[src/rtl/id_ex_operand_stage.sv]
// ---------------------------------------------------------------------------
// id_ex_operand_stage
//   ID/EX pipeline register with an operand-forwarding network that feeds the
//   EX-stage ALU. Also detects load-use hazards: it stalls ID and inserts a
//   bubble into EX, and keeps a saturating count of the bubbles it inserts.
//
// Ports
//   clk, rst_n          clock (rising edge), asynchronous active-low reset
//   id_*                decoded instruction fields presented by ID
//   flush               squash the instruction entering EX (taken branch)
//   hold                downstream freeze; every register keeps its value
//   exm_*, mwb_*        EX/MEM and MEM/WB writeback info used for forwarding
//   stall_id            freeze IF/ID this cycle (combinational)
//   alu_operand1/2,
//   alu_mode, alu_en    ALU drive; alu_en mirrors ex_valid
//   ex_valid            EX holds a real instruction
//   ex_rd_idx           registered destination index
//   ex_reg_write        registered reg_write qualified by ex_valid
//   ex_mem_read         registered mem_read qualified by ex_valid
//   ex_store_data       forwarded rt value for stores
//   bubble_count        saturating count of load-use bubbles
// ---------------------------------------------------------------------------
module id_ex_operand_stage #(
    parameter int unsigned DATA_W = 32,
    parameter int unsigned REG_AW = 5,
    parameter int unsigned CNT_W  = 16
) (
    input  logic              clk,
    input  logic              rst_n,
    input  logic              id_valid,
    input  logic [DATA_W-1:0] id_rs_val,
    input  logic [DATA_W-1:0] id_rt_val,
    input  logic [REG_AW-1:0] id_rs_idx,
    input  logic [REG_AW-1:0] id_rt_idx,
    input  logic [REG_AW-1:0] id_rd_idx,
    input  logic              id_rs_used,
    input  logic              id_rt_used,
    input  logic [DATA_W-1:0] id_imm,
    input  logic              id_alu_src_imm,
    input  logic [3:0]        id_alu_mode,
    input  logic              id_reg_write,
    input  logic              id_mem_read,
    input  logic              flush,
    input  logic              hold,
    input  logic              exm_reg_write,
    input  logic [REG_AW-1:0] exm_rd_idx,
    input  logic [DATA_W-1:0] exm_result,
    input  logic              mwb_reg_write,
    input  logic [REG_AW-1:0] mwb_rd_idx,
    input  logic [DATA_W-1:0] mwb_result,
    output logic              stall_id,
    output logic [DATA_W-1:0] alu_operand1,
    output logic [DATA_W-1:0] alu_operand2,
    output logic [3:0]        alu_mode,
    output logic              alu_en,
    output logic              ex_valid,
    output logic [REG_AW-1:0] ex_rd_idx,
    output logic              ex_reg_write,
    output logic              ex_mem_read,
    output logic [DATA_W-1:0] ex_store_data,
    output logic [CNT_W-1:0]  bubble_count
);

    logic              valid_q;
    logic [DATA_W-1:0] rs_val_q;
    logic [DATA_W-1:0] rt_val_q;
    logic [REG_AW-1:0] rs_idx_q;
    logic [REG_AW-1:0] rt_idx_q;
    logic [REG_AW-1:0] rd_idx_q;
    logic [DATA_W-1:0] imm_q;
    logic              src_imm_q;
    logic [3:0]        mode_q;
    logic              reg_write_q;
    logic              mem_read_q;
    logic [CNT_W-1:0]  bubble_q;
    logic [CNT_W-1:0]  bubble_d;

    logic              lu;
    logic [DATA_W-1:0] fwd_rs;
    logic [DATA_W-1:0] fwd_rt;

    // Load-use: the load in EX produces its data too late for the consumer in ID.
    always_comb begin
        lu = valid_q && mem_read_q && id_valid &&
             ((id_rs_used && (id_rs_idx == rd_idx_q)) ||
              (id_rt_used && (id_rt_idx == rd_idx_q)));
    end

    always_comb begin
        stall_id = (lu && !flush) || hold;
    end

    always_comb begin
        bubble_d = bubble_q;
        if (bubble_q != '1) begin
            bubble_d = bubble_q + CNT_W'(1);
        end
    end

    // Priority: flush > hold > load-use bubble > normal capture.
    always_ff @(posedge clk or negedge rst_n) begin
        if (!rst_n) begin
            valid_q     <= 1'b0;
            rs_val_q    <= '0;
            rt_val_q    <= '0;
            rs_idx_q    <= '0;
            rt_idx_q    <= '0;
            rd_idx_q    <= '0;
            imm_q       <= '0;
            src_imm_q   <= 1'b0;
            mode_q      <= '0;
            reg_write_q <= 1'b0;
            mem_read_q  <= 1'b0;
            bubble_q    <= '0;
        end else if (flush) begin
            valid_q <= 1'b0;
        end else if (hold) begin
            valid_q <= valid_q;
        end else if (lu) begin
            valid_q  <= 1'b0;
            bubble_q <= bubble_d;
        end else begin
            valid_q     <= id_valid;
            rs_val_q    <= id_rs_val;
            rt_val_q    <= id_rt_val;
            rs_idx_q    <= id_rs_idx;
            rt_idx_q    <= id_rt_idx;
            rd_idx_q    <= id_rd_idx;
            imm_q       <= id_imm;
            src_imm_q   <= id_alu_src_imm;
            mode_q      <= id_alu_mode;
            reg_write_q <= id_reg_write;
            mem_read_q  <= id_mem_read;
        end
    end

    // Forwarding: EX/MEM is the younger producer, so it beats MEM/WB.
    always_comb begin
        fwd_rs = rs_val_q;
        if (exm_reg_write && (exm_rd_idx == rs_idx_q)) begin
            fwd_rs = exm_result;
        end else if (mwb_reg_write && (mwb_rd_idx == rs_idx_q)) begin
            fwd_rs = mwb_result;
        end
    end

    always_comb begin
        fwd_rt = rt_val_q;
        if (exm_reg_write && (exm_rd_idx == rt_idx_q)) begin
            fwd_rt = exm_result;
        end else if (mwb_reg_write && (mwb_rd_idx == rt_idx_q)) begin
            fwd_rt = mwb_result;
        end
    end

    always_comb begin
        alu_operand1  = fwd_rs;
        alu_operand2  = src_imm_q ? imm_q : fwd_rt;
        ex_store_data = fwd_rt;
        alu_mode      = mode_q;
        alu_en        = valid_q;
        ex_valid      = valid_q;
        ex_rd_idx     = rd_idx_q;
        ex_reg_write  = reg_write_q && valid_q;
        ex_mem_read   = mem_read_q && valid_q;
        bubble_count  = bubble_q;
    end

endmodule

[config.mk]
export PLATFORM = ihp-sg13g2
export DESIGN_NAME = id_ex_operand_stage
export DESIGN_NICKNAME = d
export VERILOG_FILES = /design/src/rtl/id_ex_operand_stage.sv
export SDC_FILE = /design/constraint.sdc
export NUM_CORES = 1
export LEC_CHECK = 0
export BUFFER_PORTS_ARGS = -buffer_cell sg13g2_buf_2
export CAP_MARGIN = 20
export CORE_MARGIN = 25
export CORE_UTILIZATION = 30
export CTS_CLUSTER_SIZE = 7
export DETAILED_ROUTE_END_ITERATION = 10
export GPL_TIMING_DRIVEN = 0
export SYNTH_ARGS = -nofsm -noshare
export SYNTH_HDL_FRONTEND = slang
export SYNTH_SLANG_ARGS = --single-unit
[constraint.sdc]
create_clock -name clk -period 1.7 [get_ports clk]
set_clock_uncertainty 0.2 [all_clocks]
set_input_delay 0.255 -clock clk [delete_from_list [all_inputs] [get_ports clk]]
set_output_delay 0.255 -clock clk [all_outputs]
set_load 0.005 [all_outputs]
# Yosys cells after proc, flatten, opt, wreduce, memory -nomap -nowiden
# Cells that the tools add are included.
dict set report totals {
  ff_bits 135
  ramBits 0
  latch_bits 0
  memories 0
  rom_bits 0
  output_inout_bits 126
}
dict set report op_classes {
  n_div 0
  magnitude_cmp 0
  n_eq_ne 8
  bitwise_logic 3
  shift 0
  mul 0
  muxes 8
  reduce_logical 16
  add_sub_neg 1
}
# op n
set op_table {}
lappend op_table {{$mux W32} 5}
lappend op_table {{$eq A5 B5 Y1} 6}
lappend op_table {{$add A16 B1 Y16 const B} 1}
lappend op_table {{$ne A16 B16 Y1 const B} 1}
lappend op_table {{$logic_and A1 B1 Y1} 11}
lappend op_table {{$reduce_and A4 Y1} 1}
lappend op_table {{$mux W1} 3}
lappend op_table {{$not A1 Y1} 3}
lappend op_table {{$reduce_and A3 Y1} 1}
lappend op_table {{$logic_or A1 B1 Y1} 2}
lappend op_table {{$ne A2 B2 Y1 const B} 1}
lappend op_table {{$logic_not A1 Y1} 1}

# Longest topological paths before layout
# Gate-level depths: netlist (run 1).
dict set report depth {
  word_depth 7
  ltp_mapped 9
  ltp_nobuf 5
}

# Worst setup path before layout (run 1)
# OpenSTA, ideal clock, no wires.
dict set report synth_timing {
  path_type {input -> output}
  startpoint {input port mwb_rd_idx[3]}
  endpoint {output port alu_operand1[10]}
  path_slack_ns 0.145
  required_ns 1.245
  arrival_time_ns 1.100
  n_path_buf 2
  path_stages 7
  path_cell_list {xor2_1 nor4_1 and3_1 buf_4 buf_8 mux2_1 mux2_1}
}
dict set report synth_between {
  elab_chain_cells 4
}
# element line
set synth_lines {}
lappend synth_lines {{start, declared} 49} ;# input logic [REG_AW-1:0] mwb_rd_idx,
lappend synth_lines {{$eq A5 B5 Y1} 142} ;# end else if (mwb_reg_write && (mwb_rd_idx == rs_idx_q)) begin
lappend synth_lines {{$logic_and A1 B1 Y1} 142}
lappend synth_lines {{$mux W32} 142}
lappend synth_lines {{$mux W32} 140} ;# if (exm_reg_write && (exm_rd_idx == rs_idx_q)) begin
lappend synth_lines {{end, declared} 52} ;# output logic [DATA_W-1:0] alu_operand1,
# Every way passes these cells.

# Worst setup path after layout (run 1)
dict set report layout_timing {
  startpoint {register rt_idx_q[0]}
  endpoint {output port alu_operand2[6]}
}
dict set report layout_between {
  elab_chain_cells 5
  word_cells_on_any_way 7
}
# element line
set layout_lines {}
lappend layout_lines {{start, declared} 68} ;# logic [REG_AW-1:0] rt_idx_q;
lappend layout_lines {{start signal, assigned} 127} ;# rt_idx_q <= id_rt_idx;
lappend layout_lines {{$eq A5 B5 Y1} 151} ;# end else if (mwb_reg_write && (mwb_rd_idx == rt_idx_q)) begin
lappend layout_lines {{$logic_and A1 B1 Y1} 151}
lappend layout_lines {{$mux W32} 151}
lappend layout_lines {{$mux W32 (*)} 149} ;# if (exm_reg_write && (exm_rd_idx == rt_idx_q)) begin
lappend layout_lines {{$mux W32 (*)} 158} ;# alu_operand2 = src_imm_q ? imm_q : fwd_rt;
lappend layout_lines {{end, declared} 53} ;# output logic [DATA_W-1:0] alu_operand2,
# Every way passes the cells marked *; elsewhere a longest branch is shown, timed or not.

==> results, run 1 <==
- Ranked by total cell area, the synthesized netlist is headed by dfrbpq_1 (46%), mux2_1 (23%), nor3_1 (4.9%), xor2_1 (3.5%), a221oi_1 (3.2%).
- The final critical path takes up 130% of the cycle.
- The leakage power is 1690 nW.
- The average size of a mapped cell is 19.5 sq um.
- The detailed router finished its first iteration with 472 violations.
- The repair_antennas step left the layout with diodes totalling 0.
- The number of placed instances with taps included is 1147.
- Clock-pin slew was measured on the worst setup and hold paths at 30 ps.
- The worst setup path is captured at a primary output.
- After synthesis, the largest family of logic cells by area is multiplexers.
- The wire-length estimate of the detail-placed layout is 41800 microns.
- The number of sinks on the clock net is 135.
- The final layout contains 1583 nets.
- The initial utilization of the core area, before any placement, comes to 30.7%.
- Synthesis produced a netlist with a net count of 947.
- The startpoint of the worst-slack reg-to-reg timing path is ex_rd_idx[0]$_DFFE_PN0P_.
- The area share of xor/xnor cells in the synthesized design is 4.40%.
- The synthesized design contains 135 register bits.
- The kind of start point of the critical path is a register.
- The width of the die is 270 microns.
- The TritonCTS clock tree is done.
- The wire length on Metal3 is 25300 microns.
- The via count of the first global-routing pass came to 8824.
- The relative slew slack is 89.4%.
- The number of buffers inserted during clock tree synthesis is 49.
- The multiplexer share of the synthesized area is 22.9%.
- The register-to-register path setup slack is -20 ps.
- The cell area that synthesis handed to floorplanning was 14500 sq um.
- The initialized floorplan defines 57 standard-cell rows.
- The number of library cell types mapped by synthesis is 32.
- For the pin with the worst max-slew slack, the measured transition is 267 ps.
- The highest fanout seen on the critical path is 8.
- The most used flip-flop cell after synthesis is dfrbpq_1.
- The max-cap violation count is 0.
- The minimum setup slack in the final design is -507 ps.
- The max-slew violation count is 0.
- In the final routing, the length of wire on Metal2 measures 27900 microns.
- The clock passes through at most 3 buffers.
- Setup violations remaining at the end of the flow were counted as 125.
- The flow inserted 0 tap cells.
- In the synthesized netlist, the cells that appear most often are mux2_1 (183), dfrbpq_1 (135), nor3_1 (78).
- Routability-driven placement finished with a final weighted congestion of 0.615.
- The synthesized netlist devotes 9.78% of its cell area to simple gates.
- The clock insertion delay at the later pin of the skew report is 370 ps.
- The final standard cell utilization of the core is 52.4%.
- The die extent in y is 270 microns.
- Port buffering added 326 buffers.
- The arrival time of the worst setup path is 1750 ps.
- The category of the critical setup timing path is register to primary output.
- The area growth from synthesis to layout is 70.5%.
- The initial antenna violation count is 0.
- The max-fanout violation count came to 1.
- The count of antenna-violating nets left after detailed routing is 0.
- The checks that failed: fanout limit, setup timing.
- The total routing usage reported by global routing is 9.41%.
- The sequential element share of the synthesized area is 45.5%.
- After detailed routing, the Metal4 layer carries 967 microns of wire.
- The die area is 72900 sq um.
- In this run the worst setup path begins at rt_idx_q[0]$_DFFE_PN0P_.
- The yosys synthesis warning count is 1.
- The number of vias per cell after detailed routing is 5.88.
- The H-tree level count is 5.
- The final layout contains routed wiring with a total length of 54200 microns.
- For this run, the detailed router's first-pass iteration total came to 5.
- Following the worst setup path forward leads to its endpoint at alu_operand2[6].
- The post-route netlist has 44.8% of its cells at a drive strength greater than 1.
- The path depth of the worst reg2reg path is 12.
- The first global-routing pass estimated 74400 microns of wire.
- The maximum vdd drop is 0.0153 V.
- The post-layout instance count excluding filler cells is 1387.
- The top cell type by area accounts for 45.5% of the synthesized area.
- The cell sitting at the root of the clock tree is a buf_8.
- The residual overflow from global routing is 0.
- Setup repair after global routing could not meet its margin everywhere.
- The largest total area in the synthesized netlist belongs to dfrbpq_1.
- By instance count, the leading cell after synthesis is mux2_1.
- The via count of the routed design is 8156.
- The maximum clock frequency is 453 MHz.
- The final routed DRC violation total is 0.
- The path category of the worst min-delay check is register to register.
- In this run the critical register-to-register path is captured at imm_q[11]$_DFFE_PN0P_.
- The area of the core is 47300 sq um.
- Counting I/O delays and the setup requirement, the final critical path takes 2210 ps.
- 327 I/O pins were placed.
- Entering global routing, the biggest net connects 17 pins.
- Synthesis produced 746 cells.
- The count of endpoints failing hold in the final timing report was 0.
- The run finished, with violations left.
- Dividing the detail-routed wire length by the instance count gives 39.1 microns.
- The synthesized netlist devotes 8.62% of its cell area to compound gates.
- The total power density per cell area is 463 nW/um^2.
- The worst-case hold slack is 84.3 ps.
- For the worst setup path, the data required time is 1240 ps.
[placed cells by master, fill, tap and decap left out, types with 2 or more instances in the layout]
cell type,n
buf_8,73
a21oi_1,6
nor3_1,51
nor3_2,27
buf_1,74
nand4_1,8
or2_1,2
buf_4,9
nand2_1,5
xor2_1,35
nor2_1,22
nor4_2,3
nand2_2,2
buf_2,349
a22oi_1,2
dfrbpq_2,16
mux2_1,183
dfrbpq_1,119
nor2_2,14
and3_1,3
xnor2_1,9
and2_1,3
and4_1,4
a21oi_2,58
nand3_1,7
dlygate4sd3_1,121
nor4_1,2
a221oi_1,32
inv_1,72
buf_16,69
[critical path, cell delays in order (launching register included)]
cell      delay [ps]
dfrbpq_2         190
xor2_1           110
nor4_2           160
nand3_1          160
buf_4            130
nor2b_2           90
buf_8             90
buf_8             80
buf_16            80
a221oi_1         170
buf_2            130
[routing by layer]
layer   vias to the layer above  track usage (%)  share of wire [%]
Metal3                      173             16.0                 47
Metal1                     4033                -                  -
Metal4                        4                0                1.8
Metal5                        -                0              0.059
Metal2                     3946             22.2                 52
[how the worst min path moves through the flow]
stage	slack, ps	startpoint	endpoint	cells past startpoint
after floorplan	70	bubble_count[11]$_DFFE_PN0P_	bubble_count[11]$_DFFE_PN0P_	1
after global placement	80	bubble_count[3]$_DFFE_PN0P_	bubble_count[3]$_DFFE_PN0P_	1
after detailed placement	80	bubble_count[3]$_DFFE_PN0P_	bubble_count[3]$_DFFE_PN0P_	1
after CTS	90	bubble_count[3]$_DFFE_PN0P_	bubble_count[3]$_DFFE_PN0P_	1
after global routing	110	bubble_count[3]$_DFFE_PN0P_	bubble_count[3]$_DFFE_PN0P_	1
final	80	bubble_count[3]$_DFFE_PN0P_	bubble_count[3]$_DFFE_PN0P_	1
[power by group]
group	internal, W	switching (W)
logic	0.00146	0.00103
clock network	0.00280	0.00125
registers	0.00475	0.000170
[layout make-up]
class / count / area (sq um)
Clock inverter: 7 / 38.1
Sequential cell: 135 / 6640
Clock buffer: 49 / 1500
Timing Repair Buffer: 590 / 7870
Inverter: 66 / 361
Multi-Input combinational cell: 484 / 7060
Buffer: 56 / 1280
Fill cell: 2473 / 22500
[state kept, by name (all words and copies together), names as in the netlist]
signal / cells
imm_q: 32
rs_val_q: 32
rt_val_q: 32
bubble_count: 16
ex_rd_idx: 5
rs_idx_q: 5
rt_idx_q: 5
alu_mode: 4
alu_en: 1
mem_read_q: 1
reg_write_q: 1
src_imm_q: 1
[per-stage QoR]
stage	area, sq um	TNS, ps	setup slack (ps)	total power [W]
after floorplan	14500	0	145	0.00581
after global placement	17500	-120930	-823	0.00672
after detailed placement	18000	-133910	-1360	0.00680
after CTS	23500	-43760	-536	0.0113
after global routing	24800	-61880	-645	0.0118
final	24800	-40840	-507	0.0115
[repair_timing]
| item | in CTS | in global routing |
|---|---|---|
| gates resized for setup | 237 | 104 |
| setup buffers | 32 | 40 |
| hold endpoints to repair | 121 | 0 |
| hold buffers | 121 | 0 |
| pin swaps | 48 | 32 |
| endpoints found under the setup margin | 218 | 193 |
[logic make-up (layout without fill, tap and decap cells)]
logic type             count (synthesis)  count (layout)
AO/OA/AOI/OAI                        100             100
multiplexers                         183             183
flip-flops                           135             135
buffers and inverters                127             768
AND/OR/NAND/NOR                      157             157
XOR/XNOR                              44              44
No activity file was read; power rests on OpenSTA's default activity.
==> inputs of run 2 (changes only) <==
--- a/config.mk
+++ b/config.mk
@@ -12,6 +12,7 @@
 export CTS_CLUSTER_SIZE = 7
 export DETAILED_ROUTE_END_ITERATION = 10
 export GPL_TIMING_DRIVEN = 0
+export SKIP_LAST_GASP = 1
 export SYNTH_ARGS = -nofsm -noshare
 export SYNTH_HDL_FRONTEND = slang
 export SYNTH_SLANG_ARGS = --single-unit
==> run 2 against run 1 <==
Compared with the run above: the run still ends with fanout limit, setup timing unresolved; register-to-register slack about the same; final area down 0.73%; flip-flop and latch count unchanged; via count down 0.56%; largest power group unchanged; core utilization down 0.38 points; combinational power about the same.
==> results, run 2 (same netlist as run 1, synthesis figures left out) <==
- The run finished, with violations left.
- The checks that failed: fanout limit, setup timing.
- The count of antenna-violating nets left after detailed routing is 0.
- The layout has 2484 filler cells.
- The instance area after placement is 18000 sq um.
- Setup total negative slack on the finished layout was measured at -42680 ps.
- STA classifies the critical path endpoint as a primary output.
- The longest clock path from root to sink contains 3 buffers.
- The post-layout instance count excluding filler cells is 1382.
- VDD sags by at most 0.0167 V.
- The most common cell after layout, fill and taps aside is buf_2.
- The clock root buffer is buf_8.
- The number of antenna repair diodes is 0.
- After detailed routing, the number of remaining DRC violations is 0.
- In the routed layout, each cell is associated on average with a via count of 5.87.
- Routability-driven placement finished with a final weighted congestion of 0.615.
- The minimum setup slack in the final design is -575 ps.
- The first global-routing pass estimated 74300 microns of wire.
- The category of the critical setup timing path is register to primary output.
- The power consumption is 0.0115 W.
- The area of the core is 47300 sq um.
- Of the total power, combinational logic draws 21.7%.
- Along the worst hold path, the cell count comes to 1.
- The relative slew slack is 89.7%.
- The share of the clock period used by the worst path is 134%.
- In this run the worst hold path is classified as register to register.
- The switching share of power is 21.3%.
- The worst slack at placement is -1360 ps.
- The endpoint of the lowest-slack register-to-register path is imm_q[8]$_DFFE_PN0P_.
- Summed over all cells, the static leakage comes to 1700 nW.
- The clock insertion delay at the later pin of the skew report is 370 ps.
- In this run the core area contains 57 standard-cell rows.
- Of the cells placed in the final design, the portion with a size suffix greater than 1 is 43.5%.
- In this run the critical register-to-register path is launched from mem_read_q$_DFFE_PN0P_.
- For this design the total switching power over the nets is 0.00245 W.
- The H-tree level count is 5.
- The worst hold path begins at bubble_count[3]$_DFFE_PN0P_.
- The signed area change from the synthesized netlist to the final layout is 69.3%.
- Across every metal layer, demand over resource in global routing totals 9.39%.
- The number of placed instances with taps included is 1147.
- The max-cap violation count is 0.
- Measured in cells, the most critical reg-to-reg path has a length of 12.
- The die extent in y is 270 microns.
- The TritonCTS clock tree is done.
- The max-slew violation count is 0.
- The first-pass iteration count of the detailed router is 6.
- The worst hold path terminates at bubble_count[3]$_DFFE_PN0P_.
- Setup violations remaining at the end of the flow were counted as 131.
- The number of buffers inserted during clock tree synthesis is 49.
- The via count of the first global-routing pass came to 8785.
- The arrival time of the worst setup path is 1820 ps.
- The largest registers in the layout are imm_q x32, rs_val_q x32, rt_val_q x32.
- The width of the die is 270 microns.
- The routed design has 53900 microns of wire.
- In the layout the commonest cells are buf_2 (339), mux2_1 (183), dlygate4sd3_1 (121).
- The total overflow left after global routing is 0.
- The die area is 72900 sq um.
- The count of buffers from port buffering is 326.
- The initial standard-cell utilization of the core is 30.7%.
- The number of well taps is 0.
- The maximum clock frequency is 440 MHz.
- Entering global routing, the biggest net connects 17 pins.
- The final route contains 8110 vias.
- Registers are responsible for 42.9% of the overall power.
- For the pin with the worst max-slew slack, the measured transition is 257 ps.
- The worst setup path is launched from a register.
- Clock tree synthesis found a total of 135 sinks.
- For this design the top-level I/O count stands at 327.
- The initial antenna violation count is 0.
- After layout, the minimum clock period comes to 2280 ps.
- After routing the design area is 24600 sq um.
- Data on the critical path is required at its endpoint by 1240 ps.
- The part of the power in the clock network is 35.4%.
- The highest fanout seen on the critical path is 8.
- The violation count after the first detailed-route iteration is 463.
- The max-fanout violation count came to 1.
- The register-to-register path setup slack is -20 ps.
- The internal power of the cells totals 0.00902 W.
- For this design the ratio of total power to cell area is 467 nW/um^2.
- At the end of the flow, the number of nets in the layout was 1578.
- Detailed placement ended at an HPWL of 41800 microns.
- The count of endpoints failing hold in the final timing report is 0.
- After clock tree synthesis, the clock-pin slew on the worst setup and hold paths is 30 ps.
- The detail-routed net length per standard cell is 39.0 microns.
- Setup repair after global routing could not meet its margin everywhere.
-- run 2: cell types whose count changed in the layout (fill, tap and decap cells not counted), sizes merged --
cell  before  now
buf      574  569
-- run 2: metal layers --
metal / GRT usage [%] / vias to the layer above / wire (microns)
Metal3: 16.0 / 180 / 25300
Metal2: 22.1 / 3901 / 27500
Metal4: 0 / 0 / 1160
Metal5: 0 / - / 0
Metal1: - / 4029 / -
-- run 2: worst max-delay path: stages, from the launching register on --
cell and delay [ps]:
dfrbpq_2 190, xor2_1 110, nor4_2 160, nand3_1 170, buf_4 140, nor2b_2 90
buf_8 90, buf_16 80, buf_16 70, a221oi_1 200, buf_2 140
-- run 2: power groups by stage --
stage	clock network [W]	registers [W]	logic, W
6_report	0.00406	0.00492	0.00249
5_1_grt	0.00425	0.00495	0.00265
3_3_place_gp	0	0.00495	0.00177
2_1_floorplan	0	0.00489	0.000920
3_5_place_dp	0	0.00494	0.00186
4_1_cts	0.00408	0.00492	0.00229
-- run 2: final cells by class --
class / instances / area (sq um) / area share [%]
Buffer: 56 / 1290 / 5.25
Clock buffer: 49 / 1500 / 6.12
Clock inverter: 7 / 38.1 / 0.155
Inverter: 66 / 361 / 1.47
Multi-Input combinational cell: 484 / 7000 / 28.5
Sequential cell: 135 / 6640 / 27.0
Timing Repair Buffer: 585 / 7750 / 31.5
-- run 2: per-stage QoR --
step	hold WS (ps)	util [%]
2_1_floorplan	72.1	-
3_3_place_gp	78.0	37.0
3_5_place_dp	80.5	38.1
4_1_cts	86.5	49.4
5_1_grt	108	52.0
6_report	84.3	52.0
-- run 2: timing repair --
item / in CTS / in global routing
pin swaps: 48 / 28
resized for setup: 221 / 100
hold buffers: 121 / 0
hold endpoints to repair: 121 / 0
setup buffers: 32 / 34
gates cloned: 0 / 0
setup endpoints to repair: 218 / 193
-- run 2: worst max-delay path by stage --
stage               cells past startpoint                 endpoint                    start
floorplan                               7         alu_operand1[10]            mwb_rd_idx[3]
global placement                        1     imm_q[7]$_DFFE_PN0P_                    rst_n
detailed placement                     14  rs_idx_q[3]$_DFFE_PN0P_             id_rs_idx[2]
CTS                                     9          alu_operand2[4]  rt_idx_q[3]$_DFFE_PN0P_
global route                           11          alu_operand2[8]  rt_idx_q[0]$_DFFE_PN0P_
finish                                 10          alu_operand2[8]  rt_idx_q[0]$_DFFE_PN0P_
==> inputs of run 3 (changes only) <==
--- a/config.mk
+++ b/config.mk
@@ -9,6 +9,7 @@
 export CAP_MARGIN = 20
 export CORE_MARGIN = 25
 export CORE_UTILIZATION = 30
+export CTS_BUF_LIST = sg13g2_buf_16
 export CTS_CLUSTER_SIZE = 7
 export DETAILED_ROUTE_END_ITERATION = 10
 export GPL_TIMING_DRIVEN = 0
==> run 3 against run 2 <==
Compared with the run above: the flow still finishes with violations (fanout limit, setup timing); via count shrank 0.52%; flip-flop and latch count unchanged; die area did not move; critical path depth increased by 1; first-iteration DRC count down 6.5%; register-to-register slack better by 110 ps; largest power group is now clock; highest routed layer is now Metal5.
==> results, run 3 (same netlist as run 1, synthesis figures left out) <==
- Along the worst path, the maximum fanout reaches 5.
- The worst-case hold slack is 56.8 ps.
- The library cell used most frequently in the layout, excluding fill and tap cells, is buf_2.
- No sink is reached through more buffers than the 3 on the longest clock path.
- The slowest cell on the critical path is dfrbpq_2.
- Clock tree synthesis selected as its root buffer the cell buf_16.
- Global routing used 22.0% of the available Metal2 tracks.
- Cells fill 51.3% of the core in the end.
- The initial standard-cell utilization of the core is 30.7%.
- The final reports fail on fanout limit, setup timing.
- The largest net degree at the start of global routing is 17.
- The number of vias per cell after detailed routing is 5.90.
- The first global-routing pass estimated 73900 microns of wire.
- The register cell area after layout is 6640 sq um.
- The die area is 72900 sq um.
- After detailed routing, the number of remaining DRC violations is 0.
- The total power density per cell area is 534 nW/um^2.
- The count of buffers from port buffering is 326.
- The detail-routed net length per standard cell is 39.0 microns.
- Routability-driven placement finished with a final weighted congestion of 0.615.
- The largest registers in the layout are imm_q x32, rs_val_q x32, rt_val_q x32.
- The max-fanout violation count is 1.
- The clock insertion delay at the later pin of the skew report is 280 ps.
- Counting the fill cells in the layout gives 2504.
- Of the available clock period, the critical path in the final layout requires 126%.
- Setup slack on the critical path of the routed design comes to -445 ps.
- The launch point of the worst hold path is id_valid.
- Compared with the post-synthesis result, the final layout area differs by 67.1%.
- The setup path with the least slack is of type register to primary output.
- Clock tree synthesis inserted a total of 49 buffers.
- The clock-pin slew on the worst setup and hold paths is 20 ps.
- The total number of nets in the final design is 1564.
- Counting every sink on the clock net gives 135.
- The count of antenna-violating nets left after detailed routing is 0.
- The nature of the critical path endpoint is a primary output.
- The final wirelength is 53400 microns.
- The Metal4 track demand over resource in global routing is 0.147%.
- The number of well taps is 0.
- The analysis attributes to cell leakage a power of 1710 nW.
- The initial antenna violation count came to 0.
- The run finished, with violations left.
- Setup repair after global routing could not meet its margin everywhere.
- The Metal3 track demand over resource in global routing is 16.0%.
- The kind of start point of the critical path is a register.
- The number of placement rows is 57.
- TritonCTS built the clock tree.
- The violation count after the first detailed-route iteration is 433.
- The critical path goes through xor2_1 -> nor4_2 -> nand3_1 -> buf_4 -> nor2b_2 -> buf_8 -> buf_1 -> buf_8 -> buf_8 -> a221oi_1 -> buf_2.
- From left edge to right edge, the die measures 270 microns.
- The top cell types in the final layout, fill and taps aside, are buf_2 (339), mux2_1 (183), dfrbpq_1 (122).
- The setup check on the worst reg-to-reg path leaves a slack of 90 ps.
- The largest single stage delay on the critical path is 190 ps.
- The floorplan step set the die height to 270 microns.
- The arrival time of the worst setup path is 1690 ps.
- The max-cap violation count is 0.
- The floorplan step defined a core boundary enclosing 47300 sq um.
- The number of antenna repair diodes is 0.
- The worst slack at placement is -1360 ps.
- For the pin with the worst max-slew slack, the measured transition is 279 ps.
- The area of the multi-input gates is 7040 sq um.
- For the worst setup path, the data required time is 1240 ps.
- Detailed placement ended at an HPWL of 41800 microns.
- The path category of the worst min-delay check is input port to register.
- The via count of the first global-routing pass is 8771.
- The max-slew violation count is 0.
- The timing startpoint of the critical path is rt_idx_q[0]$_DFFE_PN0P_.
- Counting stages on the worst path, the most repeated cell is buf_8.
- The post-route netlist has 42.9% of its cells at a drive strength greater than 1.
- The maximum vdd drop is 0.00878 V.
- Global routing consumed, over all layers together, 9.38% of the routing resources.
- The maximum clock frequency is 466 MHz.
- The residual overflow from global routing is 0.
- The via count of the routed design is 8068.
- The count of endpoints failing hold in the final timing report is 0.
- Measured against its own limit, the worst slew margin works out to 88.9%.
- The pre-antenna-repair detailed-routing pass consisted of 5 iterations.
- The startpoint of the worst-slack reg-to-reg timing path is ex_rd_idx[4]$_DFFE_PN0P_.
- The H-tree was split into 5 levels.
- The final number of setup-violating endpoints is 96.
- After global routing, the most crowded layer is Metal2.
- The routed design could run at a clock period as short as 2150 ps.
- During I/O placement, the number of pins put on the boundary was 327.
run 3: cell count changes in the layout (fill, tap and decap cells not counted), sizes merged:
cell	previous run	this run
dlygate4sd3	121	120
buf	569	556
run 3: where the power goes:
part           internal (W)  switching (W)
clock network       0.00418        0.00148
logic               0.00137       0.000997
registers           0.00476       0.000171
total                0.0103        0.00265
run 3: timing repair:
item,in CTS,in global routing
setup buffers,29,20
endpoints found under the setup margin,218,204
hold buffers,120,0
pin swaps,47,22
resized for setup,215,42
hold endpoints to repair,119,0
run 3: critical path, delay by kind of cell, from the launching register on:
family	cells	cell delay, ps
AO/OA/AOI/OAI	1	120
flip-flops	1	190
buffers and inverters	6	560
AND/OR/NAND/NOR	3	410
XOR/XNOR	1	120
run 3: area by class of cell:
cell class                      count  area share [%]
Clock inverter                      7           0.157
Multi-Input combinational cell    484            29.0
Clock buffer                       49            9.16
Inverter                           66            1.49
Timing Repair Buffer              567            28.0
Sequential cell                   135            27.4
Buffer                             60            4.89
run 3: routing by layer:
layer / up-vias / wire length (microns)
Metal5: - / 65
Metal2: 3875 / 27000
Metal3: 192 / 25100
Metal1: 3997 / -
Metal4: 4 / 1250
run 3: path summary, 6_finish.rpt:
check | end | depth (start not counted)
max in group asynchronous | rt_val_q[27]$_DFFE_PN0P_ | 5
min reg2reg | bubble_count[3]$_DFFE_PN0P_ | 1
min | alu_en$_DFFE_PN0P_ | 4
min in group asynchronous | ex_rd_idx[4]$_DFFE_PN0P_ | 3
max reg2reg | rt_val_q[5]$_DFFE_PN0P_ | 11
max | alu_operand2[31] | 11
run 3: metrics by stage:
stage	instance area [sq um]	total power [W]	TNS, ps	instances
after CTS	24000	0.0129	-36860	1352
after floorplan	14500	0.00581	0	746
after detailed placement	18000	0.00680	-133910	1147
after global placement	17500	0.00672	-120930	1072
after global routing	24300	0.0133	-46200	1368
final	24300	0.0130	-33840	1368
